===== src/rtl/csa_seq_pkg.sv =====
// csa_seq_pkg: shared FSM state type and sizing helper for the sliced sequential adder.
package csa_seq_pkg;
   typedef enum logic [1:0] {IDLE = 2'd0, RUN = 2'd1, DONE = 2'd2} state_t;
   function automatic int idx_width(input int nslice);
      return $clog2(nslice);
   endfunction
endpackage


===== src/rtl/csa_seq_ctrl_csa.sv =====
// CSA: carry-select adder built from sizeRCA-bit ripple blocks, each precomputed for carry 0 and 1.
module CSA #(
   parameter int sizeCSA = 24,
   parameter int sizeRCA = 4
) (
   input  logic [sizeCSA-1:0] a,
   input  logic [sizeCSA-1:0] b,
   input  logic               cin,
   output logic [sizeCSA-1:0] sum,
   output logic               cout
);
   localparam int NB = sizeCSA / sizeRCA;
   logic [NB:0] c;
   assign c[0] = cin;
   for (genvar i = 0; i < NB; i++) begin : g_blk
      logic [sizeRCA:0] s0, s1;
      assign s0 = {1'b0, a[i*sizeRCA +: sizeRCA]} + {1'b0, b[i*sizeRCA +: sizeRCA]};
      assign s1 = {1'b0, a[i*sizeRCA +: sizeRCA]} + {1'b0, b[i*sizeRCA +: sizeRCA]} + (sizeRCA+1)'(1);
      assign sum[i*sizeRCA +: sizeRCA] = c[i] ? s1[sizeRCA-1:0] : s0[sizeRCA-1:0];
      assign c[i+1] = c[i] ? s1[sizeRCA] : s0[sizeRCA];
   end
   assign cout = c[NB];
endmodule


===== src/rtl/csa_seq_ctrl.sv =====
// csa_seq_ctrl: WIDTH-bit sum from one SLICE-bit CSA reused per slice, LSB first, carry held between passes.
// Define CSA_SEQ_EARLY_EXIT_EN to finish once remaining operand slices and the slice carry are all zero.
module csa_seq_ctrl
   import csa_seq_pkg::*;
#(
   parameter int WIDTH = 48,
   parameter int SLICE = 24,
   parameter int RCA   = 4
) (
   input  logic             clk,
   input  logic             rst_n,
   input  logic             in_valid,
   output logic             in_ready,
   input  logic [WIDTH-1:0] in_a,
   input  logic [WIDTH-1:0] in_b,
   input  logic             in_cin,
   output logic             out_valid,
   input  logic             out_ready,
   output logic [WIDTH-1:0] out_sum,
   output logic             out_cout,
   output logic             busy
);
   localparam int NSLICE = WIDTH / SLICE;
   localparam int IW = idx_width(NSLICE);
   if (NSLICE < 2 || WIDTH % SLICE != 0) begin : g_bad_cfg
      $error("csa_seq_ctrl: WIDTH must be a multiple of SLICE with at least two slices");
   end
   state_t state, next_state;
   logic [WIDTH-1:0] a_q, b_q, sum_q;
   logic [IW-1:0] idx;
   logic carry_q, cout_q, slice_cout, early, finish;
   logic [SLICE-1:0] slice_sum;
   CSA #(.sizeCSA(SLICE), .sizeRCA(RCA)) u_csa (
      .a(a_q[SLICE-1:0]), .b(b_q[SLICE-1:0]), .cin(carry_q), .sum(slice_sum), .cout(slice_cout)
   );
`ifdef CSA_SEQ_EARLY_EXIT_EN
   assign early = ~|a_q[WIDTH-1:SLICE] & ~|b_q[WIDTH-1:SLICE] & ~slice_cout;
`else
   assign early = 1'b0;
`endif
   assign finish = (idx == IW'(NSLICE-1)) | early;
   always_ff @(posedge clk) begin
      if (!rst_n) state <= IDLE;
      else state <= next_state;
   end
   always_comb begin
      next_state = state == IDLE ? (in_valid ? RUN : IDLE) :
                   state == RUN  ? (finish ? DONE : RUN) :
                   state == DONE ? (out_ready ? IDLE : DONE) : IDLE;
   end
   always_comb begin
      in_ready  = rst_n && state == IDLE;
      out_valid = state == DONE;
      busy      = state != IDLE;
   end
   always_ff @(posedge clk) begin
      if (!rst_n) begin
         a_q <= '0;
         b_q <= '0;
         sum_q <= '0;
         idx <= '0;
         carry_q <= 1'b0;
         cout_q <= 1'b0;
      end else if (state == IDLE && in_valid) begin
         a_q <= in_a;
         b_q <= in_b;
         sum_q <= '0;
         idx <= '0;
         carry_q <= in_cin;
         cout_q <= 1'b0;
      end else if (state == RUN) begin
         sum_q[idx*SLICE +: SLICE] <= slice_sum;
         carry_q <= slice_cout;
         a_q <= a_q >> SLICE;
         b_q <= b_q >> SLICE;
         idx <= idx + 1'b1;
         if (finish) cout_q <= slice_cout;
      end
   end
   assign out_sum  = sum_q;
   assign out_cout = cout_q;
endmodule


===== config.mk =====
export PLATFORM = asap7
export DESIGN_NAME = csa_seq_ctrl
export DESIGN_NICKNAME = d
export VERILOG_FILES = /design/src/rtl/csa_seq_pkg.sv /design/src/rtl/csa_seq_ctrl_csa.sv /design/src/rtl/csa_seq_ctrl.sv
export SDC_FILE = /design/constraint.sdc
export NUM_CORES = 1
export LEC_CHECK = 0
export BUFFER_PORTS_ARGS = -buffer_cell BUFx2_ASAP7_75t_R
export CORE_UTILIZATION = 50
export CORNER = TC
export CTS_CLUSTER_SIZE = 10
export DETAILED_ROUTE_END_ITERATION = 8
export GPL_TIMING_DRIVEN = 1
export PLACE_DENSITY = 0.74
export RECOVER_POWER = 100
export SLEW_MARGIN = 20
export SYNTH_ARGS = -nofsm -noshare
export SYNTH_HDL_FRONTEND = slang
export SYNTH_SLANG_ARGS = --single-unit

===== constraint.sdc =====
# times in ps, capacitances in fF
create_clock -name clk -period 530 [get_ports clk]
set_input_delay 79.5 -clock clk [delete_from_list [all_inputs] [get_ports clk]]
set_output_delay 79.5 -clock clk [all_outputs]
set_load 1 [all_outputs]

# Yosys cells after proc, flatten, opt, wreduce, memory -nomap -nowiden
# Cells that the tools add are included.
[classes]
n_reduce_logical = 7
n_shift = 2
n_mul = 1
bitwise_logic = 1
n_mux = 25
n_addsub = 14
eq_ne = 2
[op_table]
columns = ["cell", "count"]
rows = [
  ["48-bit two-way mux", 4],
  ["48-bit bitwise mux", 1],
  ["24-bit by 34-bit variable shift with 48-bit output (first input constant)", 1],
  ["24-bit by 34-bit variable part select with 48-bit output", 1],
  ["6-bit negation with 34-bit output", 1],
  ["4-bit by 4-bit adder with 5-bit output", 6],
  ["5-bit by 1-bit adder with 5-bit output (second input constant)", 6],
  ["4-bit two-way mux", 6],
  ["2-bit two-way mux", 5],
  ["1-bit two-way mux", 9],
  ["2-bit nonzero test", 2],
  ["1-bit by 2-bit multiplier with 3-bit output (second input constant)", 1],
  ["2-bit by 1-bit == test with 1-bit output (second input constant)", 1],
  ["2-bit == test (second input constant)", 1],
  ["1-bit logical AND", 2],
  ["2-bit zero test", 1],
  ["2-bit AND reduction", 1],
  ["2-bit OR reduction", 1],
  ["1-bit adder (second input constant)", 1],
  ["1-bit NOT", 1],
]
[word_totals]
output_inout_bits = 52
reg_bits = 149
elab_cells = 59
in_bits = 101

# Depth between registers and ports, before layout
# Gate-level depths: netlist of run 1.
[depth]
depth_word = 10
ltp_mapped = 15

# Hierarchy
# Synthesis of run 1 repeated with hierarchy kept, for this count alone.
[unflattened]
hier_cells = 909
area_unflattened_um2 = 111.814
[modules_own_cells]
columns = ["module", "cells_per_inst", "area_each_um2", "instances", "seq_area_each_um2"]
rows = [
  ["csa_seq_ctrl", 771, 96.111, 1, 43.448],
  ["CSA", 138, 15.703, 1, 0.000],
]

# Least setup slack after synthesis of run 1
# OpenSTA, ideal clock, no wires.
[synth_path]
path_kind = "flip-flop to flip-flop"
start = "register a_q[4]"
end = "register sum_q[37], in the netlist out_sum[37]"
path_slack_ps = 41.5
setup_time_ps = 6.8
t_arrival_ps = 481.7
t_required_ps = 523.2
path_stages_with_launch = 16
n_path_buf = 1
cell_sequence = "DFFHQNx1 -> OR2x2 -> MAJx2 -> MAJx2 -> INVx1 -> FAx1 -> INVx1 -> AND4x1 -> AO32x1 -> AO21x2 -> AO21x1 -> BUFx2 -> FAx1 -> XNOR2x2 -> OR2x2 -> OA211x2"
[synth_between]
elab_chain_cells = 9
[synth_lines]
columns = ["element", "line", "text"]
rows = [
  ["start, declared", "csa_seq_ctrl.sv:29", "logic [WIDTH-1:0] a_q, b_q, sum_q;"],
  ["start signal, assigned", "csa_seq_ctrl.sv:65", "a_q <= in_a;"],
  ["start signal, assigned", "csa_seq_ctrl.sv:74", "a_q <= a_q >> SLICE;"],
  ["4-bit by 4-bit adder with 5-bit output (*)", "csa_seq_ctrl_csa.sv:17, csa_seq_ctrl_csa.sv:18", ""],
  ["5-bit by 1-bit adder with 5-bit output", "csa_seq_ctrl_csa.sv:18", "assign s1 = {1'b0, a[i*sizeRCA +: sizeRCA]} + {1'b0, b[i*sizeRCA +: sizeRCA]} + (sizeRCA+1)'(1);"],
  ["1-bit two-way mux (4 in a row)", "csa_seq_ctrl_csa.sv:20", "assign c[i+1] = c[i] ? s1[sizeRCA] : s0[sizeRCA];"],
  ["4-bit two-way mux", "csa_seq_ctrl_csa.sv:19", "assign sum[i*sizeRCA +: sizeRCA] = c[i] ? s1[sizeRCA-1:0] : s0[sizeRCA-1:0];"],
  ["24-bit by 34-bit variable part select with 48-bit output (*)", "csa_seq_ctrl.sv:72", "sum_q[idx*SLICE +: SLICE] <= slice_sum;"],
  ["48-bit bitwise mux (*)", "csa_seq_ctrl.sv:72", ""],
  ["end signal, assigned by index", "csa_seq_ctrl.sv:72", ""],
  ["end, declared", "csa_seq_ctrl.sv:29", ""],
]
# Every way passes the cells marked *; elsewhere a longest branch is shown, timed or not.
# A chain may end at the register's enable or synchronous reset.

# Final worst setup path of run 1
[layout_path]
start = "register a_q[4]"
end = "register sum_q[47], in the netlist out_sum[47]"
# Same word-level chain as after synthesis.

==> reports/qor.yml, run 1 <==
worstSetupStartpoint: "a_q[4]"
crit_buf_inv: 2
cts_sinks: 149
grt_pass1_wl_um: 3410
grt_max_degree: 147
rsz0062_at_grt: "false"
ys_seq_area_share_pct: 39.3
nNetsFinal: 1146
synthesis.area_um2: 111
worstMarginPinSlew_ps: 301
tritoncts: "built"
vias_per_cell: 6.65
power.density_mw_per_mm2: 6950
r2r-start: "a_q[4]"
fin_setup_tns_ps: 0
place.gp.congestion: 0.559
h-tree-depth: 4
crit_fanout: 11
synth-main-ff-cell: "DFFHQNx1"
finalCriticalPeriod_ps: 502
grt-ovfl-total: 0
dp_cells: 1118
clockRootBuffer: "BUFx4"
io_buffers: 152
vias: 7637
arrival_ps: 578
io_pins: 153
synth_warnings: 1
drv_cap: 0
static-leakage-power_nw: 118
layout_commonest_cell: "INVx1"
layout-drive-gt1-share_pct: 41.5
ir_worst_vdd_mv: 2.40
period_share_pct: 94.7
setup_viol: 0
yosysTopAreaCell: "DFFHQNx1"
drt-initial-drc-count: 270
drcViolationCount: 0
path_clk_slew_ps: 16
diodes: 0
drt.antenna.violating_nets: 0
ff2ff_path_depth: 13
syn_avg_cell_area_um2: 0.121
dpl.hpwl_um: 1550
worst_path_max_delay_cell: "FAx1"
syn_to_final_growth_pct: 14.6
cp-start-kind: "register"
syn_inst: 911
drt_first_pass_iters: 4
endpoint_kind: "register"
required_ps: 606
slew_viol_final: 0
coreArea_um2: 216
layout_common_cells: "177 x INVx1, 157 x BUFx2, 149 x DFFHQNx1"
grt_pass1_vias: 6929
clock_skew_ps: 6.44
async_flop_share_pct: 0
crit_chain: "OR2x2 -> MAJx2 -> MAJx2 -> INVx1 -> FAx1 -> INVx1 -> AND4x1 -> AO32x1 -> AO21x2 -> AO221x2 -> AO32x2 -> AND5x1 -> OR3x2"
cts_buffer_depth: 2
path_class: "reg2reg"
die_w_um: 16.9
start_util_pct: 51.2
min-delay-start: "in_a[28]"
status: "completed"
synth_nets: 1028
grt_use_total_pct: 9.23
rows: 54
cp_top_family: "compound AO/OA/AOI/OAI gates"
cts_buffers: 17
cp_slowest_stage_delay_ps: 58
min_path_cells: 3
synthDistinctLibCells: 31
yosysTopAreaCellShare_pct: 39.3
synth.area.top_cells: "DFFHQNx1 39%, INVx1 7.0%, OA21x2 6.4%"
cts.hold.buffers_added: 0
timing.fmax_mhz: 1990
hold_viol_final: 0
wl_per_cell_um: 1.89
fill_cells: 1169
cts_setup_buffers: 0
hold_path_class: "in2reg"
die_y_um: 16.9
crit_cells: 13
die_area_um2: 284
drt_wl_total_um: 2170
slew_headroom_pct: 5.84
final_cells: 1148
clock_latency_ps: 85
ys_seq_elements: 149
==> layer usage <==
layer  global-route usage (%)  share of wire [%]  up-vias  routed length, µm
M7                          0                  0        -                  0
M6                          0                  0        0                  0
M5                       2.58                3.3        0                 72
M4                       3.20                 10       82                218
M3                       15.5                 42      449                914
M2                       24.4                 44     3950                962
M1                          -                  -     3156                  -
==> flip-flops by register name, summed over array words and instances, names as in the netlist <==
signal    count
carry_q       1
a_q          48
state         2
b_q          48
out_sum      48
out_cout      1
idx           1
==> synth_stat cells, drive strengths merged, types with 5 or more instances <==
library cell	number
AND2	61
AO21	56
OA21	69
OR3	54
MAJ	6
AO32	50
XNOR2	13
BUF	64
AND3	15
XOR2	22
AND4	5
FA	16
NAND2	24
DFFHQN	149
NOR2	53
OR2	29
INV	177
OA211	36
==> power breakdown <==
part / total (mW) / internal [mW] / switching (mW)
clock: 0.338 / 0.205 / 0.133
combinational: 0.163 / 0.0835 / 0.0792
sequential: 0.379 / 0.363 / 0.0162
==> final timing paths <==
check	endpoint	slack, ps
worst max-delay path	out_sum[47]	28
worst min-delay path	a_q[28]	32
worst max register to register	out_sum[47]	28
worst min register to register	out_sum[22]	75
==> final cells by class <==
class | count | area (µm²) | share of cell area (%)
Clock buffer | 22 | 4.96 | 3.91
Multi-Input combinational cell | 521 | 54.6 | 43.1
Inverter | 177 | 7.74 | 6.11
Tap cell | 108 | 3.15 | 2.49
Clock inverter | 8 | 0.700 | 0.553
Timing Repair Buffer | 163 | 12.0 | 9.51
Sequential cell | 149 | 43.4 | 34.3
==> worst min-delay path: cells and delay by family <==
family / cells / cell delay [ps]
and+or+nand+nor: 1 / 17
AOI/OAI and AO/OA: 1 / 18
buffers and inverters: 1 / 15
==> through the flow <==
| step | area, µm² | worst slack, ps | hold slack (ps) | total power, mW | utilization (%) |
|---|---|---|---|---|---|
| 3_5_place_dp | 121 | 10.1 | 74.6 | 0.552 | 56.2 |
| 2_1_floorplan | 111 | 41.5 | 71.9 | 0.522 | - |
| 5_1_grt | 127 | 8.85 | 26.7 | 0.903 | 58.7 |
| 6_report | 127 | 27.9 | 31.5 | 0.880 | 58.7 |
| 3_3_place_gp | 121 | 19.6 | 75.3 | 0.551 | 56.2 |
| 4_1_cts | 127 | 9.29 | 29.0 | 0.884 | 58.8 |
==> cell families (layout without fill, tap and decap cells) <==
family                     count (synthesis)  after routing  synth area share, %
AOI/OAI and AO/OA                        218            218                 20.8
buffers and inverters                    241            370                 11.3
adders and majority gates                 22             22                 3.67
and+or+nand+nor                          246            246                 19.8
xor gates and xnor gates                  35             35                 5.12
DFF                                      149            149                 39.3
==> repair_timing <==
| action | in CTS | in global routing |
|---|---|---|
| hold endpoints to repair | 0 | 0 |
| resized for setup | 0 | 1 |
| endpoints found under the setup margin | 0 | 5 |
Power figures use the tool's default switching activity.
==> run 2: changes to the inputs <==
==> constraint.sdc (replaced) <==
# times in ps, capacitances in fF
create_clock -name clk -period 630 [get_ports clk]
set_input_delay 94.5 -clock clk [delete_from_list [all_inputs] [get_ports clk]]
set_output_delay 94.5 -clock clk [all_outputs]
set_load 1 [all_outputs]
==> reports/qor.yml, run 2 (same netlist as run 1, synthesis figures left out) <==
finalCriticalPeriod_ps: 545
vias: 7573
cts_resized: 0
power.internal_uw: 550
hold_viol_final: 0
status: "complete, but fails checks"
die_w_um: 16.9
syn_to_final_growth_pct: 14.8
grt-ovfl-total: 0
layout_common_cells: "177 x INVx1, 156 x BUFx2, 149 x DFFHQNx1"
dpl.hpwl_um: 1540
hold_path_class: "in2reg"
place.gp.congestion: 0.565
die_area_um2: 284
timing.fmax_mhz: 1830
rows: 54
drt_wl_total_um: 2140
cts_buffer_depth: 2
dp_slack_ps: 102
crit_top_cell: "BUFx2"
nNetsFinal: 1142
grt_use_total_pct: 9.25
p_clk_share_pct: 39.4
io_buffers: 152
rsz0062_at_grt: "false"
clock_latency_ps: 84
layout-drive-gt1-share_pct: 41.1
required_ps: 706
coreArea_um2: 216
wl_per_cell_um: 1.86
cp_slowest_stage_delay_ps: 147
cts_buffers: 17
p_comb_share_pct: 18.0
grt_pass1_wl_um: 3420
layout_commonest_cell: "INVx1"
diodes: 0
static-leakage-power_nw: 118
drt-initial-drc-count: 234
worstMarginPinSlew_ps: 340
clock_skew_ps: 5.57
path_clk_slew_ps: 17
arrival_ps: 621
drt.antenna.violating_nets: 0
total_power_uw: 749
slew_viol_final: 32
vias_per_cell: 6.61
tritoncts: "built"
start_util_pct: 51.2
path_class: "reg2reg"
crit_chain: "AND3x1 -> BUFx2 -> BUFx2 -> OR3x1 -> INVx1 -> AO21x1 -> AND2x2"
failed_checks: "slew limit"
p_sw_uw: 199
clockRootBuffer: "BUFx4"
period_share_pct: 86.5
drcViolationCount: 0
cp-start-kind: "register"
endpoint_kind: "register"
fin_setup_tns_ps: 0
die_y_um: 16.9
slew_headroom_pct: -6.39
worst_path_max_delay_cell: "BUFx2"
grt_pass1_vias: 7020
grt_max_degree: 147
power.density_mw_per_mm2: 5900
crit_fanout: 91
p_sw_share_pct: 26.6
drv_cap: 0
power.share.sequential_pct: 42.6
h-tree-depth: 4
ir_worst_vdd_mv: 1.86
cts_sinks: 149
io_pins: 153
cts.hold.buffers_added: 0
cts_setup_buffers: 0
drt_first_pass_iters: 4
timing.final.ws_setup_ps: 85.0
setup_viol: 0
[run 2: cell count changes in the layout (fill, tap and decap cells not counted), sizes merged]
cell     previous run  this run
BUF               185       181
CKINVDC             0         2
[run 2: final cells by class]
type                       count  area, µm²
fill                        1170       88.9
multi-input combinational    521       54.5
sequential                   149       43.4
timing repair buffer         159       11.6
inverter                     177       7.74
clock buffer                  22       5.00
tap                          108       3.15
clock inverter                10       1.33
[run 2: power by group through the flow]
stage               registers [mW]  logic (mW)  clock network (mW)
global placement             0.328       0.134                   0
floorplan                    0.326       0.113                   0
global route                 0.319       0.142               0.307
finish                       0.319       0.135               0.295
detailed placement           0.328       0.135                   0
CTS                          0.319       0.135               0.297
[run 2: metal layers]
metal  up-vias  global-route usage (%)  wire length, µm
M7           -                       0                0
M6           0                       0                0
M5           0                    2.54               72
M4          76                    3.57              217
M3         411                    15.6              891
M2        3935                    24.1              954
M1        3151                       -                -
[run 2: critical path, delay by kind of cell, from the launching register on]
kind	cells	cell delay, ps
simple gates	3	112
buf+inv	3	238
flops	1	118
compound gates	1	21
[run 2: path summary, 6_finish.rpt]
kind / slack [ps] / end / depth (start not counted) / startpoint
min: 46 / b_q[43] / 3 / in_b[43]
min reg2reg: 75 / out_sum[22] / 2 / out_sum[22]
max: 85 / a_q[37] / 7 / state[1]
max reg2reg: 85 / a_q[37] / 7 / state[1]
[run 2: metrics by stage]
stage | hold WS (ps) | cell area, µm² | cells | util, %
2_1_floorplan | 71.9 | 111 | 911 | -
3_3_place_gp | 75.8 | 121 | 1113 | 55.9
3_5_place_dp | 74.4 | 121 | 1113 | 55.9
4_1_cts | 42.5 | 127 | 1145 | 58.8
5_1_grt | 40.7 | 127 | 1146 | 58.8
6_report | 46.2 | 127 | 1146 | 58.8
==> run 3: changes to the inputs <==
--- a/config.mk
+++ b/config.mk
@@ -6,6 +6,7 @@
 export NUM_CORES = 1
 export LEC_CHECK = 0
 export BUFFER_PORTS_ARGS = -buffer_cell BUFx2_ASAP7_75t_R
+export CORE_ASPECT_RATIO = 0.9
 export CORE_UTILIZATION = 50
 export CORNER = TC
 export CTS_CLUSTER_SIZE = 10
==> reports/qor.yml, run 3 (same netlist as run 1, synthesis figures left out) <==
hold_path_class: "in2reg"
setup_viol: 0
crit_fanout: 11
cts_setup_buffers: 0
endpoint_kind: "register"
total_power_uw: 759
clock_latency_ps: 84
coreArea_um2: 215
dp_slack_ps: 100
crit_buf_inv: 2
clock_skew_ps: 6.25
rows: 51
io_pins: 153
vias: 7748
die_w_um: 17.7
worst_path_max_delay_cell: "AO32x1"
status: "complete, but fails checks"
grt_pass1_vias: 6988
worstMarginPinSlew_ps: 394
die_y_um: 16.1
die_area_um2: 285
slew_headroom_pct: -23.2
drt.antenna.violating_nets: 0
m3RoutedLength_um: 893
failed_checks: "slew limit"
slew_viol_final: 36
period_share_pct: 86.6
rsz0062_at_grt: "false"
drcViolationCount: 0
hold_viol_final: 0
drt_wl_total_um: 2190
cts_buffer_depth: 2
m4_length_um: 226
nNetsFinal: 1144
crit_chain: "OR2x2 -> MAJx2 -> MAJx2 -> INVx1 -> FAx1 -> INVx1 -> AND4x1 -> AO32x1 -> AO21x1 -> AO221x1 -> AO32x1 -> AND5x1 -> OR3x2"
final_cells: 1141
drt_first_pass_iters: 4
wl_m2_um: 997
clockRootBuffer: "BUFx4"
cts.hold.buffers_added: 0
cp-start-kind: "register"
finalCriticalPeriod_ps: 545
place.gp.congestion: 0.554
timing.final.ws_setup_ps: 84.6
dpl.hpwl_um: 1530
grt_pass1_wl_um: 3480
required_ps: 700
path_clk_slew_ps: 18
path_class: "reg2reg"
h-tree-depth: 4
syn_to_final_growth_pct: 15.3
drt-initial-drc-count: 260
final_core_util_pct: 59.3
drv_cap: 0
start_util_pct: 51.4
layout_common_cells: "177 x INVx1, 156 x BUFx2, 149 x DFFHQNx1"
arrival_ps: 615
diodes: 0
tritoncts: "built"
io_buffers: 152
ir_worst_vdd_mv: 2.97
static-leakage-power_nw: 120
cp_top_family: "compound AO/OA/AOI/OAI gates"
grt_max_degree: 147
vias_per_cell: 6.79
fin_setup_tns_ps: 0
wl_per_cell_um: 1.92
cp_slowest_stage_delay_ps: 73
layout_commonest_cell: "INVx1"
power.density_mw_per_mm2: 5950
cts_resized: 0
dp_cells: 1107
grt-ovfl-total: 0
cts_buffers: 17
layout-drive-gt1-share_pct: 41.2
grt_use_total_pct: 9.28
timing.fmax_mhz: 1830
cts_sinks: 149
[run 3: changes by cell type in the layout (fill, tap and decap cells not counted), sizes merged]
| cell | delta |
|---|---|
| CKINVDC | -2 |
| INV | -2 |
| BUF | +5 |
[run 3: worst paths after layout]
| path | start | to | slack, ps | cells after the start |
|---|---|---|---|---|
| hold / removal | in_b[38] | b_q[38] | 47 | 3 |
| hold reg to reg | b_q[7] | b_q[7] | 77 | 2 |
| setup / recovery | a_q[4] | out_sum[47] | 85 | 13 |
| setup reg to reg | a_q[4] | out_sum[47] | 85 | 13 |
[run 3: final cells by class]
class                   count  area (µm²)
clock inverters             6       0.554
fillers                  1152        87.5
inverters                 177        7.74
flip-flops and latches    149        43.4
well taps                 102        2.97
repair buffers            161        12.7
clock buffers              25        5.48
multi-input cells         521        54.5
[run 3: layer usage]
metal / global-route usage [%] / vias up / part of all wire (%)
M7: 0 / - / 0
M6: 0 / 0 / 0
M5: 2.62 / 0 / 3.3
M4: 3.37 / 74 / 10
M3: 15.0 / 463 / 41
M2: 24.9 / 4058 / 46
M1: - / 3153 / -
[run 3: tightest hold or removal path: cells and delay by family]
family          cells  cell delay, ps
simple gates        1              18
buf+inv             1              15
compound gates      1              19
[run 3: metrics by stage]
| stage | instance area (µm²) | hold slack (ps) |
|---|---|---|
| 2_1_floorplan | 111 | 71.9 |
| 3_3_place_gp | 120 | 76.8 |
| 3_5_place_dp | 120 | 77.1 |
| 4_1_cts | 126 | 45.1 |
| 5_1_grt | 127 | 42.3 |
| 6_report | 127 | 46.7 |
[run 3: report_power, final]
part | leakage, nW | internal (mW) | switching, mW
combinational | 77.6 | 0.0708 | 0.0669
sequential | 33.2 | 0.305 | 0.0141
clock | 8.97 | 0.187 | 0.115
total | 120 | 0.563 | 0.195
